`config.mk`:
```
export PLATFORM = asap7
export DESIGN_NAME = dispatch1to4
export DESIGN_NICKNAME = d
export VERILOG_FILES = /design/src/rtl/dispatch1to4.sv
export SDC_FILE = /design/constraint.sdc
export NUM_CORES = 1
export LEC_CHECK = 0
export BUFFER_PORTS_ARGS = -buffer_cell BUFx2_ASAP7_75t_R
export CAP_MARGIN = 20
export CORE_UTILIZATION = 55
export CORNER = TC
export DETAILED_ROUTE_END_ITERATION = 10
export GPL_ROUTABILITY_DRIVEN = 0
export PLACE_DENSITY = 0.81
export SYNTH_ARGS = -nofsm -noshare
export SYNTH_HDL_FRONTEND = slang
export SYNTH_SLANG_ARGS = --single-unit
```
`constraint.sdc`:
```
# times in ps, capacitances in fF
create_clock -name clk -period 220 [get_ports clk]
set_input_delay 44 -clock clk [delete_from_list [all_inputs] [get_ports clk]]
set_output_delay 44 -clock clk [all_outputs]
set_load 1 [all_outputs]
```
`src/rtl/dispatch1to4.sv`:
```
// dispatch1to4: registered 1-to-4 dispatcher.
// One valid/ready input stream with a 2-bit destination select feeds four
// independent one-entry output registers, each with its own valid/ready
// handshake. A full port only blocks words aimed at itself.
// Optional build macro: DISPATCH1TO4_STATS_EN adds saturating per-port
// delivery counters (cnt0..cnt3) and an input stall counter (stall_cnt).
module dispatch1to4 #(
  parameter int unsigned DATA_SIZE = 32
) (
  input  logic                 clk,
  input  logic                 reset,
  input  logic [DATA_SIZE-1:0] in_data,
  input  logic [1:0]           in_sel,
  input  logic                 in_valid,
  output logic                 in_ready,
  output logic [DATA_SIZE-1:0] out0_data,
  output logic [DATA_SIZE-1:0] out1_data,
  output logic [DATA_SIZE-1:0] out2_data,
  output logic [DATA_SIZE-1:0] out3_data,
  output logic [3:0]           out_valid,
  input  logic [3:0]           out_ready
`ifdef DISPATCH1TO4_STATS_EN
  ,
  output logic [15:0]          cnt0,
  output logic [15:0]          cnt1,
  output logic [15:0]          cnt2,
  output logic [15:0]          cnt3,
  output logic [15:0]          stall_cnt
`endif
);

  logic [3:0]           vld_q, vld_d;
  logic [DATA_SIZE-1:0] dat_q [4];
  logic [DATA_SIZE-1:0] dat_d [4];
  logic [3:0]           drain;
  logic [3:0]           load;
  logic                 accept;

  // Selected port can take a word if empty or being drained this cycle.
  assign in_ready = ~vld_q[in_sel] | out_ready[in_sel];
  assign accept   = in_valid & in_ready;
  assign drain    = vld_q & out_ready;

  // Decode the accepted word onto exactly one port.
  always_comb begin
    for (int k = 0; k < 4; k++) begin
      load[k] = accept & (in_sel == 2'(k));
    end
  end

  // Per-port next state: load beats drain, so drain+load keeps the port full.
  always_comb begin
    vld_d = vld_q;
    for (int k = 0; k < 4; k++) begin
      dat_d[k] = dat_q[k];
      if (load[k]) begin
        vld_d[k] = 1'b1;
        dat_d[k] = in_data;
      end else if (drain[k]) begin
        vld_d[k] = 1'b0;
      end
    end
  end

  // Output registers with synchronous active-low reset.
  always_ff @(posedge clk) begin
    if (!reset) begin
      vld_q <= '0;
      for (int k = 0; k < 4; k++) begin
        dat_q[k] <= '0;
      end
    end else begin
      vld_q <= vld_d;
      for (int k = 0; k < 4; k++) begin
        dat_q[k] <= dat_d[k];
      end
    end
  end

  assign out_valid = vld_q;
  assign out0_data = dat_q[0];
  assign out1_data = dat_q[1];
  assign out2_data = dat_q[2];
  assign out3_data = dat_q[3];

`ifdef DISPATCH1TO4_STATS_EN
  logic [15:0] cnt_q [4];
  logic [15:0] cnt_d [4];
  logic [15:0] stall_q, stall_d;

  // Saturating counters: deliveries per port and cycles the producer waited.
  always_comb begin
    for (int k = 0; k < 4; k++) begin
      cnt_d[k] = cnt_q[k];
      if (drain[k] && (cnt_q[k] != 16'hFFFF)) begin
        cnt_d[k] = cnt_q[k] + 16'd1;
      end
    end
    stall_d = stall_q;
    if (in_valid && !in_ready && (stall_q != 16'hFFFF)) begin
      stall_d = stall_q + 16'd1;
    end
  end

  // Counter registers, cleared with the datapath.
  always_ff @(posedge clk) begin
    if (!reset) begin
      stall_q <= '0;
      for (int k = 0; k < 4; k++) begin
        cnt_q[k] <= '0;
      end
    end else begin
      stall_q <= stall_d;
      for (int k = 0; k < 4; k++) begin
        cnt_q[k] <= cnt_d[k];
      end
    end
  end

  assign cnt0      = cnt_q[0];
  assign cnt1      = cnt_q[1];
  assign cnt2      = cnt_q[2];
  assign cnt3      = cnt_q[3];
  assign stall_cnt = stall_q;
`endif

endmodule

```
# After elaboration in Yosys (flattened, before gate mapping)
# Memory sizes are Yosys's and may differ from the RTL's.
# Index checks and enable logic that the tools add are counted.
# op_classes
bitwise_logic	12
n_lt_le_gt_ge	1
eq_ne	3
mux	22
reduce_logical	5
# ops
op	n
$mux W32	8
$mux W1	12
$reduce_bool A2 Y1	4
$and A1 B1 Y1	5
$or A1 B1 Y1	5
$and A4 B4 Y4	1
$bmux W1 S2	2
$eq A2 B2 Y1 const B	2
$lt A2 B3 Y1 const B	1
$eq A2 B1 Y1 const B	1
$logic_not A2 Y1	1
$not A1 Y1	1
# word_totals
word_cells	48
inputBits	41
output_inout_bits	133
memories	1
ramBits	128
ff_bits	4
# memory_table
memory	depth	word_bits	read_ports	rd_clocked_by_memory_dff	wr	line_no	text
dat_q	4	32	4	0	4	33	logic [DATA_SIZE-1:0] dat_q [4];

# Logic depth before layout (Yosys ltp)
# Gate-level depths: netlist of run 1.
# depth
ltp_word	8
mapped_depth	6
mapped_depth_nobuf	3

# Least setup slack after synthesis of run 1
# No wires, ideal clock.
# synth_path
path_kind	input-to-output
from	input port in_sel[0]
to	output port in_ready
path_stages	5
required_ps	176.0
n_path_buf	2
arrival_time_ps	156.7
slack_ps	19.3
cell_sequence	INVx1 BUFx3 BUFx3 OA21x2 AO21x1
# synth_between
elab_chain_cells	4
elab_cells_between_ends	6
classes_between	4 x mux; 2 x bitwise
# synth_rtl
item	line_no	text
start: declaration	13	input logic [1:0] in_sel,
$bmux W1 S2	40	assign in_ready = ~vld_q[in_sel] | out_ready[in_sel];
$mux W1 (implied by the code)	40	
$not A1 Y1	40	
$or A1 B1 Y1 *	40	
end: declaration	15	output logic in_ready,
# Mark *: on every way between the ends. The rest lies on a longest branch, timed or not. The select of a mux whose other input is x is not followed.

# Worst setup path in the final report of run 1
# layout_path
from	register vld_q[2], in the netlist out_valid[2]
to	output port in_ready
# layout_between
elab_chain_cells	4
# layout_rtl
item	line_no	text
start: declaration	32	logic [3:0] vld_q, vld_d;
start signal: assignment	73	vld_q <= vld_d;
$bmux W1 S2	40	
$mux W1 (implied by the code)	40	
$not A1 Y1	40	
$or A1 B1 Y1	40	
# Every way passes these cells. The select of a mux whose other input is x is not followed.

==> results of run 1 <==
-- state kept, by name (all words and copies together) (netlist names) --
signal,count
dat_q,128
out_valid,4
-- layout make-up --
cell class	instances	area, sq um	area share (%)
Clock buffer	29	5.672	4.616
Multi-Input combinational cell	376	41.70	33.93
Clock inverter	3	0.2187	0.1780
Tap cell	94	2.741	2.231
Timing Repair Buffer	310	27.91	22.71
Sequential cell	132	38.49	31.32
Inverter	136	6.153	5.007
-- critical path, cell delays in order, from the launching register on --
cell and delay [ps]:
DFFHQNx1 57, OR3x1 31, OA211x2 35, AO21x1 24, BUFx3 19
-- metrics by stage --
step | hold slack [ps] | std cells
floorplan | 60.99 | 712
global placement | 68.62 | 977
detailed placement | 69.88 | 977
CTS | 4.513 | 1020
global route | 2.277 | 1080
finish | 6.671 | 1080
-- cell usage after synthesis (all sizes together) --
cell | n | area share, %
AOI211 | 64 | 12
AND2 | 99 | 9.6
AOI21 | 2 | 0.25
INV | 136 | 6.5
OR2 | 4 | 0.38
OR3 | 2 | 0.19
BUF | 69 | 6.9
NOR2 | 3 | 0.28
AND5 | 32 | 4.0
OA21 | 3 | 0.33
DFFHQN | 132 | 42
OR4 | 1 | 0.11
NAND3 | 1 | 0.32
OA211 | 3 | 0.38
AO21 | 129 | 13
AND4 | 32 | 3.5
-- layer usage --
metal	routed length, um	up-vias	global-route usage [%]	share of wire, %
M4	309	143	4.858	13
M2	852	4018	27.85	35
M3	1171	647	24.87	48
M5	107	2	4.345	4.4
M1	-	2897	-	-
M7	0	-	0	0
M6	0	0	0	0
-- how the worst max path moves through the flow --
stage	from	end	slack, ps
finish	out_valid[2]	in_ready	-74
detailed placement	reset	dat_q[0][27]	0.7
CTS	out_valid[2]	in_ready	-72
global route	out_valid[2]	in_ready	-82
floorplan	in_sel[0]	in_ready	19
global placement	in_sel[0]	in_ready	3
-- power by group through the flow --
stage | clock network, mW | registers (mW) | logic [mW]
after floorplan | 0 | 0.782 | 0.147
after global placement | 0 | 0.784 | 0.215
after detailed placement | 0 | 0.785 | 0.218
after CTS | 0.816 | 0.764 | 0.223
after global routing | 0.838 | 0.762 | 0.262
final | 0.816 | 0.762 | 0.253
-- kinds of logic after synthesis --
logic type | count (synthesis) | synth area share, %
buffers and inverters | 205 | 13.37
AO/OA/AOI/OAI | 201 | 26.51
flip-flops | 132 | 41.69
AND/OR/NAND/NOR | 174 | 18.43
-- repair_timing --
action / 4_1_cts / 5_1_grt
setup endpoints to repair: 14 / 136
hold buffers: 2 / 0
hold endpoints to repair: 2 / 0
pin swaps: 1 / 4
setup buffers: 10 / 57
gates resized for setup: 9 / 97
gates cloned: 0 / 3
==> results.sh, run 1 <==
export IMPL_fin_ws_ps=-73.93
export IMPL_min_period_ps=293.9
export IMPL_post_dp_cell_area_sq_um=108.6
export IMPL_ys_ff_latch=132
export IMPL_p_int_mw=1.408
export IMPL_vias_per_cell=7.136
export IMPL_finalSetupTns_ps=-134.9
export IMPL_yosysSeqAreaShare_pct=41.69
export IMPL_via_count=7707
export IMPL_clkPwrFrac_pct=44.6
export IMPL_final_cell_mix="195 x BUFx3, 132 x DFFHQNx1, 124 x INVx1"
export IMPL_clockBufferDepth=2
export IMPL_hold_class="in2reg"
export IMPL_grt_pass1_wl_mm=3.643
export IMPL_cts_sinks=132
export IMPL_max_cap_viol_count=0
export IMPL_crit_arrival_ps=250
export IMPL_crit_path_end_kind="primary output"
export IMPL_yosysWarnings=1
export IMPL_power_density_nw_per_um2=14910
export IMPL_grt_max_degree=36
export IMPL_timing_final_hold_violations=0
export IMPL_netlist_instances=712
export IMPL_final_setup_viol_count=18
export IMPL_timing_final_crit_share_pct=133.6
export IMPL_cts_tree="done"
export IMPL_combPwrFrac_pct=13.8
export IMPL_crit_fanout=2
export IMPL_whs_endpoint="out_valid[0]"
export IMPL_worst_ir_drop_vdd_uv=5637
export IMPL_fill_cells=727
export IMPL_fmaxAchievable_ghz=3.402
export IMPL_fin_area_sq_um=122.9
export IMPL_layout_commonest_cell="BUFx3"
export IMPL_r2r_slack_ps=-4
export IMPL_ioPinCount=174
export IMPL_min_delay_path_depth=3
export IMPL_netSwitchingPower_mw=0.4237
export IMPL_final_util_pct=75.03
export IMPL_relSlewSlack_pct=74.07
export IMPL_routedWlPerCell_um=2.259
export IMPL_antennaDiodeCount=0
export IMPL_p_total_mw=1.832
export IMPL_layout_drive_gt1_share_pct=54.87
export IMPL_area_growth_pct=33.08
export IMPL_routed_wl_mm=2.440
export IMPL_worst_setup_path_type="reg2out"
export IMPL_rsz0062_at_grt="true"
export IMPL_clk_pin_slew_ps=15
export IMPL_grt_pass1_vias=7042
export IMPL_core_area_sq_um=163.8
export IMPL_drtPass1Iterations=4
export IMPL_startpoint_type="flop"
export IMPL_cts_buffers=17
export IMPL_tightest_slew_ps=82.97
export IMPL_switching_share_pct=23.13
export IMPL_violations="setup timing"
export IMPL_required_ps=176
export IMPL_cts_root_buf="BUFx4"
export IMPL_dieArea_sq_um=223.7
export IMPL_r2r_cells=6
export IMPL_ctsHtreeMaxLevel=4
export IMPL_p_leak_nw=136.9
export IMPL_seqPwrFrac_pct=41.6
export IMPL_preCtsSetupSlack_ps=0.6985
export IMPL_postRouteAntennaNets=0
export IMPL_die_x_um=14.96
export IMPL_drv_slew=0
export IMPL_min_from="out_ready[0]"
export IMPL_nets=1014
export IMPL_grt_use_total_pct=12.65
export IMPL_drt_iter0_markers=129
export IMPL_syn_cell_area_sq_um=92.34
export IMPL_die_h_um=14.96
export IMPL_r2r_start="out_valid[3]"
export IMPL_finalClockSkew_ps=6.464
export IMPL_place_hpwl_mm=1.709
export IMPL_drcViolationCount=0
export IMPL_ys_types=23
export IMPL_clk_latency_ps=85
export IMPL_grt_ovfl_total=0
export IMPL_rows=47
export IMPL_syn_avg_cell_area_sq_um=0.1297
export IMPL_status="finished with violations"
export IMPL_r2r_end="dat_q[0][112]"
export IMPL_initial_core_util_pct=56.38
export IMPL_io_buffers=173
export IMPL_synth_fp_nets=753
Power figures use the tool's default switching activity.
==> inputs of run 2 (changes only) <==
ABC_AREA = 1   (was unset)
CORE_UTILIZATION = 56   (was 55)
CTS_BUF_LIST = BUFx4_ASAP7_75t_R BUFx8_ASAP7_75t_R BUFx16f_ASAP7_75t_R   (was unset)
CTS_CLUSTER_DIAMETER = 50   (was unset)
==> results.sh, run 2 <==
export IMPL_status="finished with violations"
export IMPL_violations="setup timing"
export IMPL_r2r_cells=11
export IMPL_yosysMostFrequentCell="INVx1"
export IMPL_combPwrFrac_pct=21.0
export IMPL_finalClockSkew_ps=5.846
export IMPL_syn_avg_cell_area_sq_um=0.1356
export IMPL_dieArea_sq_um=255.3
export IMPL_die_h_um=15.98
export IMPL_r2r_start="out_valid[3]"
export IMPL_netSwitchingPower_mw=0.6220
export IMPL_r2r_slack_ps=-66
export IMPL_synth_top_cell_area_share_pct=35.18
export IMPL_place_hpwl_mm=1.698
export IMPL_cts_root_buf="BUFx4"
export IMPL_worst_ir_drop_vdd_uv=6498
export IMPL_synth_fp_nets=848
export IMPL_ioPinCount=174
export IMPL_tightest_slew_ps=105.1
export IMPL_power_density_nw_per_um2=13570
export IMPL_die_x_um=15.98
export IMPL_drv_slew=0
export IMPL_final_util_pct=85.55
export IMPL_crit_arrival_ps=267
export IMPL_final_cells=1369
export IMPL_whs_ps=4.894
export IMPL_synth_commonest_cells="143 x INVx1, 137 x AOI21x1, 133 x OAI21x1"
export IMPL_synth_largest_area_cell="DFFHQNx1"
export IMPL_r2r_end="dat_q[0][32]"
export IMPL_fmaxAchievable_ghz=3.220
export IMPL_final_setup_viol_count=265
export IMPL_routedWlPerCell_um=2.386
export IMPL_nets=1297
export IMPL_cp_num_buf_inv=2
export IMPL_async_reset_ff_share_pct=0
export IMPL_max_cap_viol_count=0
export IMPL_ys_types=15
export IMPL_final_cell_mix="344 x BUFx3, 137 x AOI21x1, 133 x OAI21x1"
export IMPL_relSlewSlack_pct=67.16
export IMPL_worst_setup_path_type="reg2out"
export IMPL_ys_top_cells_by_area="DFFHQNx1 35%, NAND3x1 19%, AOI21x1 15%"
export IMPL_ys_ff_latch=132
export IMPL_drt_iter0_markers=130
export IMPL_clockBufferDepth=2
export IMPL_min_from="out_ready[0]"
export IMPL_seqPwrFrac_pct=34.1
export IMPL_netlist_instances=807
export IMPL_min_delay_path_depth=6
export IMPL_timing_final_crit_share_pct=141.1
export IMPL_largest_register="dat_q"
export IMPL_yosysWarnings=1
export IMPL_startpoint_type="flop"
export IMPL_largest_register_ffs=128
export IMPL_area_growth_pct=49.99
export IMPL_grt_use_total_pct=14.26
export IMPL_vias_per_cell=7.121
export IMPL_clk_latency_ps=104
export IMPL_grt_ovfl_total=0
export IMPL_cpPeakStageDelay_ps=64
export IMPL_switching_share_pct=27.92
export IMPL_cp_slowest_cell="DFFHQNx1"
export IMPL_p_leak_nw=183.4
export IMPL_cts_tree="done"
export IMPL_layout_commonest_cell="BUFx3"
export IMPL_fin_ws_ps=-90.51
export IMPL_antennaDiodeCount=0
export IMPL_timing_final_hold_violations=0
export IMPL_cts_sinks=132
export IMPL_drcViolationCount=0
export IMPL_io_buffers=173
export IMPL_crit_fanout=2
export IMPL_grt_pass1_wl_mm=4.680
export IMPL_p_int_mw=1.605
export IMPL_min_period_ps=310.5
export IMPL_clkPwrFrac_pct=44.9
export IMPL_synth_ff_type="DFFHQNx1"
export IMPL_core_area_sq_um=191.8
export IMPL_postRouteAntennaNets=0
export IMPL_yosysSeqAreaShare_pct=35.18
export IMPL_ctsHtreeMaxLevel=4
export IMPL_syn_cell_area_sq_um=109.4
export IMPL_required_ps=176
export IMPL_initial_core_util_pct=57.04
export IMPL_whs_endpoint="out_valid[0]"
export IMPL_routed_wl_mm=3.267
export IMPL_clk_pin_slew_ps=14
export IMPL_drtPass1Iterations=4
export IMPL_grt_max_degree=34
export IMPL_grt_pass1_vias=8937
export IMPL_crit_path_cell_trace="NOR2x2 -> OAI21x1 -> NAND2x1 -> BUFx3 -> NAND2x1 -> BUFx3"
export IMPL_layout_drive_gt1_share_pct=52.41
export IMPL_via_count=9749
export IMPL_cts_buffers=17
export IMPL_dpl_cell_count=1058
export IMPL_hold_class="in2reg"
export IMPL_rows=51
export IMPL_crit_family="flip-flops"
export IMPL_rsz0062_at_grt="true"
export IMPL_crit_path_end_kind="primary output"
## run 2: cell types whose count changed in the layout (fill, tap and decap cells not counted), moves of 32 or more
cell	delta
AND2x2	-94
AND5x1	-32
AOI21x1	+135
INVx1	-69
OAI21x1	+133
INVx2	+78
NAND3x1	+128
AOI211x1	-64
AO21x2	-76
AO21x1	-53
BUFx3	+149
AND4x1	-32
## run 2: final cells by class
class / count / area, sq um
Multi-Input combinational cell: 428 / 55.11
Timing Repair Buffer: 532 / 52.62
Sequential cell: 132 / 38.49
Fill cell: 597 / 27.72
Inverter: 145 / 7.800
Clock buffer: 21 / 6.371
Tap cell: 102 / 2.974
Clock inverter: 9 / 0.7582
## run 2: timing repair
action                                 4_1_cts  5_1_grt
pin swaps                                   77       31
hold buffers                                73        0
endpoints found under the hold margin      132        0
resized for setup                          289       15
setup buffers                              131       70
cloned                                      13        0
setup endpoints to repair                  264      265
## run 2: worst max-delay path by stage
| stage | startpoint | end | slack (ps) | cells after the start |
|---|---|---|---|---|
| 4_1_cts | out_valid[2] | in_ready | -90 | 6 |
| 5_1_grt | out_valid[3] | in_ready | -100 | 6 |
| 3_5_place_dp | in_sel[0] | dat_q[0][50] | -63 | 10 |
| 3_3_place_gp | in_sel[0] | dat_q[0][50] | -63 | 10 |
| 2_1_floorplan | in_sel[0] | dat_q[0][34] | -13 | 10 |
| 6_report | out_valid[2] | in_ready | -91 | 6 |
## run 2: cells by family (layout without fill, tap and decap cells)
group,after synthesis,after routing,share of synthesized area (%)
buffers and inverters,247,707,14.72
and+or+nand+nor,158,158,21.32
AOI/OAI and AO/OA,270,270,28.78
DFF,132,132,35.18
## run 2: tightest hold or removal path: stages
cell and delay (ps):
BUFx2 15, BUFx2 17, INVx1 8, BUFx3 17
NAND2x1 10, AOI21x1 10
## run 2: through the flow
| stage | setup TNS (ps) | power [mW] | worst slack (ps) | instance area (sq um) |
|---|---|---|---|---|
| after floorplan | -1538 | 1.034 | -12.68 | 110.6 |
| after global placement | -7625 | 1.100 | -62.88 | 125.6 |
| after detailed placement | -7836 | 1.102 | -62.90 | 125.6 |
| after CTS | -8093 | 2.189 | -89.65 | 158.4 |
| after global routing | -10548 | 2.261 | -100.3 | 164.1 |
| final | -8717 | 2.228 | -90.51 | 164.1 |
## run 2: power by group through the flow
stage | combinational (mW) | clock [mW] | sequential (mW)
2_1_floorplan | 0.258 | 0 | 0.776
3_3_place_gp | 0.324 | 0 | 0.776
3_5_place_dp | 0.326 | 0 | 0.777
4_1_cts | 0.440 | 0.990 | 0.759
5_1_grt | 0.481 | 1.02 | 0.760
6_report | 0.468 | 1.00 | 0.760
## run 2: routing by layer
metal | GRT usage [%] | routed length (um) | vias up | share of wire [%]
M1 | - | - | 3479 | -
M2 | 29.98 | 1053 | 5352 | 32
M3 | 31.45 | 1765 | 778 | 54
M4 | 3.690 | 339 | 140 | 10
M5 | 3.579 | 109 | 0 | 3.3
M6 | 0 | 0 | 0 | 0
M7 | 0 | 0 | - | 0
